### src/rtl/hamming_addr_dec_pkg.sv
// Shared Hamming SEC helpers: parity width, data bit placement, syndrome, Gray decode.
// Used by hamming_addr_dec and hamming_syndrome.
package hamming_pkg;

    localparam int MAX_CW = 31;
    localparam int SYN_W  = 5;

    typedef struct packed {
        logic corr;
        logic uncorr;
    } flags_t;

    function automatic int par_w(input int data_w);
        return (data_w <= 11) ? 4 : 5;
    endfunction

    // Hamming position (1-based) of data bit d; powers of two are parity slots.
    function automatic int data_pos(input int d);
        int cnt;
        int pos;
        cnt = -1;
        pos = 0;
        for (int p = 1; p <= MAX_CW; p++) begin
            if ((p & (p - 1)) != 0) begin
                cnt++;
                if (cnt == d && pos == 0) pos = p;
            end
        end
        return pos;
    endfunction

    function automatic logic [SYN_W-1:0] syndrome(input logic [MAX_CW-1:0] cw);
        logic [SYN_W-1:0] s;
        s = '0;
        for (int i = 0; i < MAX_CW; i++)
            if (cw[i]) s ^= SYN_W'(i + 1);
        return s;
    endfunction

    // Input is zero-extended, so the MSB of the real field decodes as itself.
    function automatic logic [25:0] gray2bin(input logic [25:0] g);
        logic [25:0] b;
        b[25] = g[25];
        for (int i = 24; i >= 0; i--)
            b[i] = b[i + 1] ^ g[i];
        return b;
    endfunction

endpackage

### src/rtl/hamming_addr_dec_syndrome.sv
// Combinational Hamming syndrome: XOR of the 1-based positions of all set bits.
module hamming_syndrome
    import hamming_pkg::*;
#(
    parameter int CW_W = 12
) (
    input  logic [CW_W-1:0]  i_cw,
    output logic [SYN_W-1:0] o_syn
);

    logic [MAX_CW-1:0] w_cw_ext;

    assign w_cw_ext = MAX_CW'(i_cw);
    assign o_syn    = syndrome(w_cw_ext);

endmodule

### src/rtl/hamming_addr_dec.sv
// Two-stage Hamming SEC address decoder with optional Gray-to-binary output.
// Error counters are built only when HAMMING_ERRCNT_EN is defined.
module hamming_addr_dec
    import hamming_pkg::*;
#(
    parameter  int DATA_W = 8,
    parameter  int GRAY   = 1,
    parameter  int CNT_W  = 16,
    localparam int PAR_W  = par_w(DATA_W),
    localparam int CW_W   = DATA_W + PAR_W
) (
    input  logic              clk,
    input  logic              reset_n,
    input  logic [CW_W-1:0]   in_cw,
    input  logic              in_valid,
    output logic              in_ready,
    output logic [DATA_W-1:0] out_data,
    output logic              out_corr,
    output logic              out_uncorr,
    output logic              out_valid,
    input  logic              out_ready
`ifdef HAMMING_ERRCNT_EN
   ,input  logic              cnt_clr,
    output logic [CNT_W-1:0]  corr_cnt,
    output logic [CNT_W-1:0]  uncorr_cnt
`endif
);

    logic              w_s1_adv, w_s2_adv;
    logic [SYN_W-1:0]  w_syn;
    logic [DATA_W-1:0] w_in_dat, w_raw, w_dec;
    flags_t            w_flags;

    logic              r_s1_valid;
    logic [DATA_W-1:0] r_s1_dat;
    logic [SYN_W-1:0]  r_s1_syn;
    logic              r_s2_valid;
    logic [DATA_W-1:0] r_s2_data;
    flags_t            r_s2_flags;

    assign w_s2_adv = !r_s2_valid | out_ready;
    assign w_s1_adv = !r_s1_valid | w_s2_adv;
    assign in_ready = w_s1_adv;

    hamming_syndrome #(.CW_W(CW_W)) u_syn (
        .i_cw  (in_cw),
        .o_syn (w_syn)
    );

    // Parity bits are fully summarised by the syndrome, so only data bits are staged.
    for (genvar d = 0; d < DATA_W; d++) begin : g_dat
        localparam int P = data_pos(d);
        assign w_in_dat[d] = in_cw[P-1];
        assign w_raw[d]    = r_s1_dat[d] ^ (r_s1_syn == SYN_W'(P));
    end

    always_comb begin
        w_flags        = '0;
        w_flags.corr   = (r_s1_syn != '0) && (int'(r_s1_syn) <= CW_W);
        w_flags.uncorr = int'(r_s1_syn) > CW_W;
        w_dec          = (GRAY != 0) ? DATA_W'(gray2bin(26'(w_raw))) : w_raw;
    end

    always_ff @(posedge clk or negedge reset_n) begin
        if (!reset_n) begin
            r_s1_valid <= 1'b0;
            r_s1_dat   <= '0;
            r_s1_syn   <= '0;
        end else if (w_s1_adv) begin
            r_s1_valid <= in_valid;
            if (in_valid) begin
                r_s1_dat <= w_in_dat;
                r_s1_syn <= w_syn;
            end
        end
    end

    always_ff @(posedge clk or negedge reset_n) begin
        if (!reset_n) begin
            r_s2_valid <= 1'b0;
            r_s2_data  <= '0;
            r_s2_flags <= '0;
        end else if (w_s2_adv) begin
            r_s2_valid <= r_s1_valid;
            if (r_s1_valid) begin
                r_s2_data  <= w_dec;
                r_s2_flags <= w_flags;
            end
        end
    end

    assign out_valid  = r_s2_valid;
    assign out_data   = r_s2_data;
    assign out_corr   = r_s2_flags.corr;
    assign out_uncorr = r_s2_flags.uncorr;

`ifdef HAMMING_ERRCNT_EN
    logic             w_out_fire;
    logic [CNT_W-1:0] r_corr_cnt, r_uncorr_cnt;

    assign w_out_fire = r_s2_valid & out_ready;

    // Clear wins over a same-cycle increment; counters stick at all-ones.
    always_ff @(posedge clk or negedge reset_n) begin
        if (!reset_n) begin
            r_corr_cnt   <= '0;
            r_uncorr_cnt <= '0;
        end else if (cnt_clr) begin
            r_corr_cnt   <= '0;
            r_uncorr_cnt <= '0;
        end else begin
            if (w_out_fire && r_s2_flags.corr && r_corr_cnt != '1)
                r_corr_cnt <= r_corr_cnt + 1'b1;
            if (w_out_fire && r_s2_flags.uncorr && r_uncorr_cnt != '1)
                r_uncorr_cnt <= r_uncorr_cnt + 1'b1;
        end
    end

    assign corr_cnt   = r_corr_cnt;
    assign uncorr_cnt = r_uncorr_cnt;
`endif

endmodule

### config.mk
export PLATFORM = ihp-sg13g2
export DESIGN_NAME = hamming_addr_dec
export DESIGN_NICKNAME = d
export VERILOG_FILES = /design/src/rtl/hamming_addr_dec_pkg.sv /design/src/rtl/hamming_addr_dec_syndrome.sv /design/src/rtl/hamming_addr_dec.sv
export SDC_FILE = /design/constraint.sdc
export NUM_CORES = 1
export LEC_CHECK = 0
export BUFFER_PORTS_ARGS = -buffer_cell sg13g2_buf_4
export CAP_MARGIN = 20
export CORE_UTILIZATION = 51
export CTS_BUF_LIST = sg13g2_buf_4 sg13g2_buf_8
export DETAILED_ROUTE_END_ITERATION = 10
export PLACE_DENSITY = 0.82
export RECOVER_POWER = 50
export SLEW_MARGIN = 20
export SYNTH_ARGS = -nofsm -noshare
export SYNTH_HDL_FRONTEND = slang
export SYNTH_SLANG_ARGS = --single-unit
export TNS_END_PERCENT = 100
### constraint.sdc
create_clock -name clk -period 1.2 [get_ports clk]
set_input_delay 0.3 -clock clk [delete_from_list [all_inputs] [get_ports clk]]
set_output_delay 0.3 -clock clk [all_outputs]
set_load 0.005 [all_outputs]
=== Word-level counts from Yosys, hierarchy flattened ===
Index checks and enable logic that the tools add are counted.

* Register bits: 25

* $lt $le $gt $ge: 2
* Equal/unequal tests: 8
* Mux-type cells: 12
* Bitwise gates (word level): 28
* Reduce and logical (&&, ||, !) cells: 6

{| class="wikitable"
|+ Operators with widths
! operator !! number
|-
| $eq 5x4->1 const B || 4
|-
| $mux 4 || 5
|-
| $eq 5x3->1 const B || 3
|-
| $xor 1x1->1 || 15
|-
| $mux 3 || 4
|-
| $not 2->2 || 6
|-
| $not 3->3 || 2
|-
| $eq 5x2->1 const B || 1
|-
| $gt 5x4->1 const B || 1
|-
| $le 5x4->1 const B || 1
|-
| $reduce_bool 5->1 || 1
|-
| $mux 2 || 2
|-
| $reduce_and 2->1 || 2
|-
| $not 1->1 const A || 3
|-
| $logic_not 1->1 || 2
|-
| $or 1x1->1 || 2
|-
| $logic_and 1x1->1 || 1
|-
| $mux 1 || 1
|}

=== Depth between registers and ports, before layout ===
Gate-level depths: netlist (run 1).

* Depth in word-level cells: 20
* Depth in mapped cells: 7

=== Modules after synthesis ===
From an unflattened synthesis (run 1), not the netlist that was laid out.

* Cell total of the unflattened synthesis: 125
* Area total of the unflattened synthesis: 2500.2 um2

{| class="wikitable"
|+ Modules (own cells, without submodules)
! module !! instances !! cells each !! area each (um2) !! seq. area each (um2)
|-
| hamming_addr_dec || 1 || 107 || 2253.5 || 1224.7
|-
| hamming_syndrome || 1 || 18 || 246.8 || 0.0
|}

=== Worst setup path before layout (run 1) ===
No wires, ideal clock.

* Path type: register to register
* Start: register r_s1_syn[1]
* End: register r_s2_data[1], in the netlist out_data[1]
* Arrival time: 1.117 ns
* Required time: 1.082 ns
* Setup slack: -0.035 ns
* Cell stages (with the launch flop): 8
* Period minus slack after synthesis: 1.235 ns
* Cells stage by stage: dfrbpq_1 -> nor2b_2 -> a22oi_1 -> nor2b_2 -> xnor2_1 -> xnor2_1 -> xnor2_1 -> mux2_1

* Word-level cells in the longest chain between the ends: 8

{| class="wikitable"
|+ RTL lines
! what !! line !! source
|-
| start, declared || hamming_addr_dec.sv:36 || <nowiki>logic [SYN_W-1:0] r_s1_syn;</nowiki>
|-
| start signal, assigned || hamming_addr_dec.sv:73 || <nowiki>r_s1_syn <= w_syn;</nowiki>
|-
| $eq 5x4->1 || hamming_addr_dec.sv:54 || <nowiki>assign w_raw[d] = r_s1_dat[d] ^ (r_s1_syn == SYN_W'(P));</nowiki>
|-
| $xor 1x1->1 || hamming_addr_dec.sv:54 ||
|-
| $xor 1x1->1 (5 in series) || hamming_addr_dec_pkg.sv:45 || <nowiki>b[i] = b[i + 1] ^ g[i];</nowiki>
|-
| $xor 1x1->1 (*) || hamming_addr_dec_pkg.sv:45 ||
|-
| end signal, assigned || hamming_addr_dec.sv:86 || <nowiki>r_s2_data <= w_dec;</nowiki>
|-
| end, declared || hamming_addr_dec.sv:38 || <nowiki>logic [DATA_W-1:0] r_s2_data;</nowiki>
|}

Every way passes the cells marked *; elsewhere a longest branch is shown, timed or not.
A chain may end at the register's enable or synchronous reset.

=== Worst setup path after layout (run 1) ===
Ends and elaborated chain as after synthesis.

==> flow_summary.json, run 1 <==
{
  "io_pins": 28,
  "grt_pass1_vias": 961,
  "hold_viol": 0,
  "cts.sinks": 24,
  "status": "finished, final reports clean",
  "power.leakage_nw": 103,
  "cts_max_path_buffers": 2,
  "cp.required_ns": 1.28,
  "crit_path_start_kind": "flop",
  "tightest_slew_ns": 0.201,
  "drt-total-wl_um": 3400,
  "synth_cell_types": 21,
  "ff_latch_area_um2": 1180,
  "worstPathMaxFanout": 6,
  "min_period_ns": 1.16,
  "fmax_mhz": 861,
  "wl_per_cell_um": 19.3,
  "routabilityCongestion": 0.504,
  "syn-num-nets": 136,
  "htree_num_levels": 2,
  "clock_latency_ns": 0.19,
  "drtAntennaViolNets": 0,
  "drv_fanout": 0,
  "syn_to_final_growth_pct": 27.7,
  "hold_buffers": 0,
  "layout.nets": 191,
  "fin_skew_ns": 0.00678,
  "coreArea_um2": 4320,
  "num-fill-cells": 211,
  "powerDensity_nw_per_um2": 906,
  "dr.pass1.iters": 4,
  "reg2reg_depth": 8,
  "avgSynthCellArea_um2": 19.6,
  "crit_path_end_kind": "flop",
  "cpMostUsedCell": "xnor2_1",
  "ir_drop_mv": 8.84,
  "slowest_delay_ns": 0.22,
  "drive_above_1_share_pct": 22.2,
  "final_cell_mix": "29 x buf_4, 26 x xnor2_1, 22 x dfrbpq_1",
  "holdPathStages": 2,
  "slew_violations": 0,
  "row_count": 17,
  "crit_buf_inv": 1,
  "fin_area_um2": 3000,
  "vias": 892,
  "antenna_cells": 0,
  "antenna_found_initial": 0,
  "via_per_inst": 5.07,
  "rsz0062_at_grt": "yes",
  "die_w_um": 103,
  "cts_made_buffers": 5,
  "dpl_cell_area_um2": 2870,
  "grt_max_degree": 9,
  "cts_tree": "done",
  "max_slew_margin_pct": 92.0,
  "initial_utilization_pct": 54.3,
  "final_common_cell": "buf_4",
  "crit_chain": "nor2b_2, a22oi_1, nor2b_2, xnor2_1, xnor2_1, buf_2, xnor2_1, mux2_1",
  "period_share_pct": 96.8,
  "arrival_ns": 1.24,
  "ys_seq_area_share_pct": 50.1,
  "netlist_area_um2": 2350,
  "multi_input_area_um2": 1150,
  "critPathKind": "flop to flop",
  "setup_viol": 0,
  "cp_top_family": "XOR/XNOR gates",
  "grt.overflow.total": 0,
  "cp.depth": 8,
  "clkTransAtPathRegs_ns": 0.04,
  "hpwl_um": 2910,
  "drc": 0,
  "synth-seq-cells": 24,
  "cts-root-buf": "buf_4",
  "yosysWarnings": 1,
  "taps": 0,
  "die_h_um": 103,
  "synth_cells": 120,
  "port_buffers": 27,
  "maxCapViolations": 0,
  "dieArea_um2": 10600,
  "hp-class": "input port to flop",
  "grt_use_total_pct": 5.00,
  "crit_slowest_cell": "dfrbpq_2",
  "grt_pass1_wl_um": 5820,
  "drtIter0Drc": 40,
  "fin_setup_tns_ns": 0
}
-- path summary, 6_finish.rpt --
kind	start	to	slack, ns
min in group asynchronous	reset_n	out_valid	0.43
setup / recovery	r_s1_syn[1]	out_data[1]	0.04
hold / removal	in_valid	r_s1_valid	0.27
hold reg to reg	out_data[3]	out_data[3]	0.28
max in group asynchronous	reset_n	r_s1_dat[6]	0.50
setup reg to reg	r_s1_syn[1]	out_data[1]	0.04
-- cell type report --
class,instances,share of cell area (%)
Timing Repair Buffer,51,19.4
Sequential cell,24,39.4
Multi-Input combinational cell,93,38.3
Clock buffer,5,2.42
Clock inverter,3,0.545
-- per-layer routing --
layer / GRT usage, % / wire [um]
Metal4: 0 / 40
Metal2: 13.3 / 1920
Metal3: 7.50 / 1430
Metal5: 0 / 0
-- sequential cells by signal, indices dropped and copies added, names as in the netlist --
signal      count
out_data        8
r_s1_syn        4
r_s1_valid      1
r_s1_dat        8
out_valid       1
out_uncorr      1
out_corr        1
-- stage by stage --
step / hold WS [ns] / cells / setup WS (ns) / power, mW / util (%)
floorplan: 0.270 / 120 / 0.00622 / 2.03 / -
finish: 0.267 / 176 / 0.0383 / 2.72 / 69.4
global placement: 0.274 / 163 / -0.0115 / 2.35 / 66.6
global route: 0.254 / 176 / -0.0580 / 2.88 / 69.4
CTS: 0.262 / 173 / 0.0300 / 2.74 / 69.0
detailed placement: 0.279 / 163 / -0.0802 / 2.38 / 66.6
-- timing repair --
item	CTS	global route
setup buffers	2	3
gates resized for setup	1	0
setup endpoints to repair	4	4
hold endpoints to repair	0	0
pin swaps	1	4
-- cells in the mapped netlist (all sizes together) --
library cell | instances | area, um^2
a21o | 1 | 12.7
a21oi | 1 | 9.07
a22oi | 1 | 10.8
buf | 3 | 23.6
dfrbpq | 24 | 1180
mux2 | 11 | 201
nand2 | 14 | 102
nand2b | 3 | 27.2
nand3 | 2 | 18.1
nand3b | 3 | 38.1
nor2 | 2 | 18.1
nor2b | 5 | 52.6
nor3 | 1 | 9.07
nor4 | 1 | 10.9
o21ai | 11 | 99.8
xnor2 | 26 | 377
xor2 | 11 | 160
-- power by group --
part	internal [mW]	switching [mW]	total, mW
logic	0.555	0.367	0.922
clock network	0.161	0.159	0.320
registers	1.37	0.0988	1.47
-- cells by family (layout without fill, tap and decap cells) --
logic type,after synthesis,in the layout,share of synthesized area (%)
AND/OR/NAND/NOR,31,31,11.8
XOR/XNOR,37,37,22.9
flip-flops,24,24,50.1
buffers and inverters,3,59,1.01
AO/OA/AOI/OAI,14,14,5.64
multiplexers,11,11,8.58
Note: power is estimated with default switching activity, not from simulation.
==> run 2, diff against run 1 <==
--- a/config.mk
+++ b/config.mk
@@ -12,6 +12,7 @@
 export DETAILED_ROUTE_END_ITERATION = 10
 export PLACE_DENSITY = 0.82
 export RECOVER_POWER = 50
+export REMOVE_ABC_BUFFERS = 1
 export SLEW_MARGIN = 20
 export SYNTH_ARGS = -nofsm -noshare
 export SYNTH_HDL_FRONTEND = slang
==> flow_summary.json, run 2 (synthesis gave the netlist of run 1 again) <==
{
  "clock_latency_ns": 0.19,
  "drv_fanout": 0,
  "period_share_pct": 99.3,
  "crit_slowest_cell": "dfrbpq_2",
  "grt_pass1_wl_um": 5950,
  "antenna_cells": 0,
  "power.total_mw": 2.73,
  "antenna_found_initial": 0,
  "initial_utilization_pct": 54.3,
  "slowest_delay_ns": 0.20,
  "holdWs_ns": 0.275,
  "dieArea_um2": 10600,
  "drive_above_1_share_pct": 22.4,
  "critPathKind": "flop to flop",
  "crit_chain": "buf_2, nor2_2, a22oi_1, nor2b_2, xnor2_1, xnor2_1, buf_2, xnor2_1, mux2_1",
  "port_buffers": 27,
  "clkTransAtPathRegs_ns": 0.04,
  "taps": 0,
  "drtAntennaViolNets": 0,
  "ir_drop_mv": 6.96,
  "die_w_um": 103,
  "grt.overflow.total": 0,
  "drt-metal2-wl_um": 2100,
  "fmax_mhz": 839,
  "cts_max_path_buffers": 2,
  "hold_buffers": 0,
  "min_period_ns": 1.19,
  "cts_made_buffers": 5,
  "drt-total-wl_um": 3680,
  "grt_pass1_vias": 971,
  "die_h_um": 103,
  "setup_viol": 0,
  "grt_max_degree": 9,
  "routabilityCongestion": 0.498,
  "io_pins": 28,
  "cpMostUsedCell": "xnor2_1",
  "reg2reg_depth": 9,
  "power.leakage_nw": 104,
  "coreArea_um2": 4320,
  "drtIter0Drc": 49,
  "syn_to_final_growth_pct": 27.9,
  "final_common_cell": "buf_4",
  "arrival_ns": 1.27,
  "cts.sinks": 24,
  "fin_skew_ns": 0.00473,
  "metal4_length_um": 103,
  "hp-class": "input port to flop",
  "slew_violations": 0,
  "hpwl_um": 3110,
  "max_slew_margin_pct": 91.6,
  "layout.nets": 192,
  "status": "finished, final reports clean",
  "htree_num_levels": 2,
  "drc": 0,
  "hold_viol": 0,
  "dr_wl_metal3_um": 1480,
  "grt_use_total_pct": 5.23,
  "cts-root-buf": "buf_4",
  "via_per_inst": 5.27,
  "fin_util_pct": 69.5,
  "cts_tree": "done",
  "final_cell_mix": "29 x buf_4, 26 x xnor2_1, 23 x dfrbpq_1",
  "cp.required_ns": 1.27,
  "crit_path_start_kind": "flop",
  "wl_per_cell_um": 21.2,
  "maxCapViolations": 0,
  "holdPathStages": 2,
  "dr.pass1.iters": 4,
  "row_count": 17,
  "worstPathMaxFanout": 5,
  "tightest_slew_ns": 0.211,
  "crit_path_end_kind": "flop",
  "powerDensity_nw_per_um2": 911,
  "rsz0062_at_grt": "yes",
  "vias": 917
}
run 2: cell type report:
cell class	count	area, um^2
Sequential cell	24	1180
Clock buffer	5	72.6
Multi-Input combinational cell	93	1150
Timing Repair Buffer	52	604
Fill cell	204	1320
run 2: stage by stage:
stage                     setup TNS (ns)  setup WS [ns]  cell area, um^2  std cells
after floorplan                  -0.0965        -0.0424             2320        117
after global placement           -0.0163        -0.0163             2900        164
after detailed placement          -0.271        -0.0925             2900        164
after CTS                              0         0.0132             3010        174
after global routing              -0.203        -0.0612             3000        174
final                                  0        0.00799             3000        174
run 2: repair_timing:
action                                  4_1_cts  5_1_grt
endpoints found under the setup margin        4        4
resized for setup                             1        0
setup buffers                                 5        0
pin swaps                                     1        0
run 2: critical path: cells and delay by family, from the launching register on:
| kind | cells | cell delay, ns |
|---|---|---|
| buffers and inverters | 2 | 0.22 |
| multiplexers | 1 | 0.11 |
| AND/OR/NAND/NOR | 2 | 0.14 |
| flip-flops | 1 | 0.20 |
| XOR/XNOR | 3 | 0.32 |
| AO/OA/AOI/OAI | 1 | 0.09 |
run 2: where the power goes:
group / switching, mW / internal, mW
registers: 0.0995 / 1.37
clock network: 0.154 / 0.153
logic: 0.389 / 0.566
run 2: worst paths after layout:
| check | from | to | slack [ns] |
|---|---|---|---|
| setup / recovery | r_s1_syn[1] | out_data[1] | 0.008 |
| hold / removal | in_valid | r_s1_valid | 0.28 |
| setup reg to reg | r_s1_syn[1] | out_data[1] | 0.008 |
| hold reg to reg | out_data[4] | out_data[4] | 0.28 |
| max in group asynchronous | reset_n | out_data[4] | 0.52 |
| min in group asynchronous | reset_n | r_s1_dat[0] | 0.40 |
run 2: per-layer routing:
metal	share of wire, %	global-route usage [%]	up-vias
Metal1	-	-	528
Metal2	57	13.8	373
Metal3	40	7.57	16
Metal4	2.8	0.461	0
Metal5	0	0	-
==> run 3, diff against run 2 <==
--- a/config.mk
+++ b/config.mk
@@ -7,13 +7,14 @@
 export LEC_CHECK = 0
 export BUFFER_PORTS_ARGS = -buffer_cell sg13g2_buf_4
 export CAP_MARGIN = 20
+export CORE_ASPECT_RATIO = 0.9
 export CORE_UTILIZATION = 51
 export CTS_BUF_LIST = sg13g2_buf_4 sg13g2_buf_8
 export DETAILED_ROUTE_END_ITERATION = 10
 export PLACE_DENSITY = 0.82
 export RECOVER_POWER = 50
 export REMOVE_ABC_BUFFERS = 1
-export SLEW_MARGIN = 20
+export SLEW_MARGIN = 15
 export SYNTH_ARGS = -nofsm -noshare
 export SYNTH_HDL_FRONTEND = slang
 export SYNTH_SLANG_ARGS = --single-unit
==> flow_summary.json, run 3 (synthesis gave the netlist of run 1 again) <==
{
  "antenna_found_initial": 0,
  "crit_path_end_kind": "flop",
  "rsz0062_at_grt": "yes",
  "max_slew_margin_pct": 91.1,
  "pre_cts_ws_ns": -0.0965,
  "grt_max_degree": 9,
  "final_cell_mix": "31 x buf_4, 26 x xnor2_1, 24 x buf_1",
  "grt_use_total_pct": 5.19,
  "fmax_mhz": 865,
  "cts_tree": "done",
  "final_common_cell": "buf_4",
  "power.total_mw": 2.75,
  "via_per_inst": 5.39,
  "syn_to_final_growth_pct": 27.8,
  "cts-root-buf": "buf_4",
  "drtIter0Drc": 57,
  "clock_latency_ns": 0.19,
  "die_h_um": 99.3,
  "cts_made_buffers": 5,
  "setup_viol": 0,
  "vias": 943,
  "fin_area_um2": 3000,
  "dr.pass1.iters": 3,
  "fin_skew_ns": 0.00488,
  "wl_per_cell_um": 20.9,
  "setup_slack_ns": 0.0434,
  "maxCapViolations": 0,
  "hp-class": "input port to flop",
  "layout.nets": 193,
  "port_buffers": 27,
  "dpl_cell_area_um2": 2880,
  "clkTransAtPathRegs_ns": 0.04,
  "die_w_um": 106,
  "hpwl_um": 3060,
  "row_count": 16,
  "coreArea_um2": 4300,
  "dieArea_um2": 10600,
  "power.leakage_nw": 98.6,
  "drive_above_1_share_pct": 22.3,
  "slew_violations": 0,
  "antenna_cells": 0,
  "num-fill-cells": 222,
  "tightest_slew_ns": 0.222,
  "min_period_ns": 1.16,
  "hold_buffers": 0,
  "grt.overflow.total": 0,
  "drtAntennaViolNets": 0,
  "ir_drop_mv": 8.94,
  "hold_viol": 0,
  "cp.required_ns": 1.27,
  "drc": 0,
  "crit_path_start_kind": "flop",
  "htree_num_levels": 2,
  "cts_max_path_buffers": 2,
  "drt-total-wl_um": 3650,
  "arrival_ns": 1.23,
  "routabilityCongestion": 0.510,
  "drv_fanout": 0,
  "powerDensity_nw_per_um2": 918,
  "period_share_pct": 96.4,
  "fin_util_pct": 69.8,
  "initial_utilization_pct": 54.6,
  "worstPathMaxFanout": 6,
  "cts.sinks": 24,
  "grt_pass1_vias": 990,
  "grt_pass1_wl_um": 5930,
  "status": "finished, final reports clean",
  "critPathKind": "flop to flop",
  "io_pins": 28,
  "taps": 0
}
## run 3: cell count changes in the layout (fill, tap and decap cells not counted)
cell	delta
buf_2	-2
dfrbpq_1	-1
buf_4	+2
dlygate4sd2_1	-1
buf_1	+3
dfrbpq_2	+1
buf_8	-1
## run 3: through the flow
step,hold slack [ns],std cells,TNS (ns)
3_3_place_gp,0.275,164,-0.0117
5_1_grt,0.270,175,-0.0728
6_report,0.277,175,0
2_1_floorplan,0.270,117,-0.0965
3_5_place_dp,0.283,164,-0.306
4_1_cts,0.270,171,0
## run 3: cell type report
| type | instances | area [um^2] | share of cell area [%] |
|---|---|---|---|
| Timing Repair Buffer | 53 | 599 | 20.0 |
| Clock buffer | 5 | 72.6 | 2.42 |
| Multi-Input combinational cell | 93 | 1150 | 38.3 |
| Sequential cell | 24 | 1180 | 39.3 |
## run 3: power breakdown
| part | switching [mW] | internal [mW] |
|---|---|---|
| registers | 0.104 | 1.37 |
| clock network | 0.150 | 0.153 |
| logic | 0.388 | 0.583 |
## run 3: timing repair
action	CTS	global route
setup endpoints to repair	4	4
setup buffers	2	4
gates resized for setup	2	1
pin swaps	1	3
## run 3: worst paths after layout
kind                                  start          end  slack (ns)  depth (start not counted)
worst min-delay path               in_valid   r_s1_valid        0.28                          2
max in group asynchronous           reset_n  out_data[2]        0.48                          2
worst min register to register  out_data[6]  out_data[6]        0.28                          2
worst max-delay path            r_s1_syn[1]  out_data[1]        0.04                          8
worst max register to register  r_s1_syn[1]  out_data[1]        0.04                          8
min in group asynchronous           reset_n  out_data[1]        0.43                          1
## run 3: critical path, stage by stage, from the launching register on
cell      delay, ns
dfrbpq_2       0.22
nor2b_2        0.13
a22oi_1        0.08
nor2b_2        0.07
xnor2_1        0.11
xnor2_1        0.12
buf_4          0.13
xnor2_1        0.09
mux2_1         0.11
## run 3: per-layer routing
metal / share of wire (%) / routed length, um / vias up / global-route usage [%]
Metal2: 56 / 2060 / 406 / 13.2
Metal4: 0.60 / 22 / 0 / 0
Metal5: 0 / 0 / - / 0
Metal3: 43 / 1570 / 6 / 8.20
Metal1: - / - / 531 / -
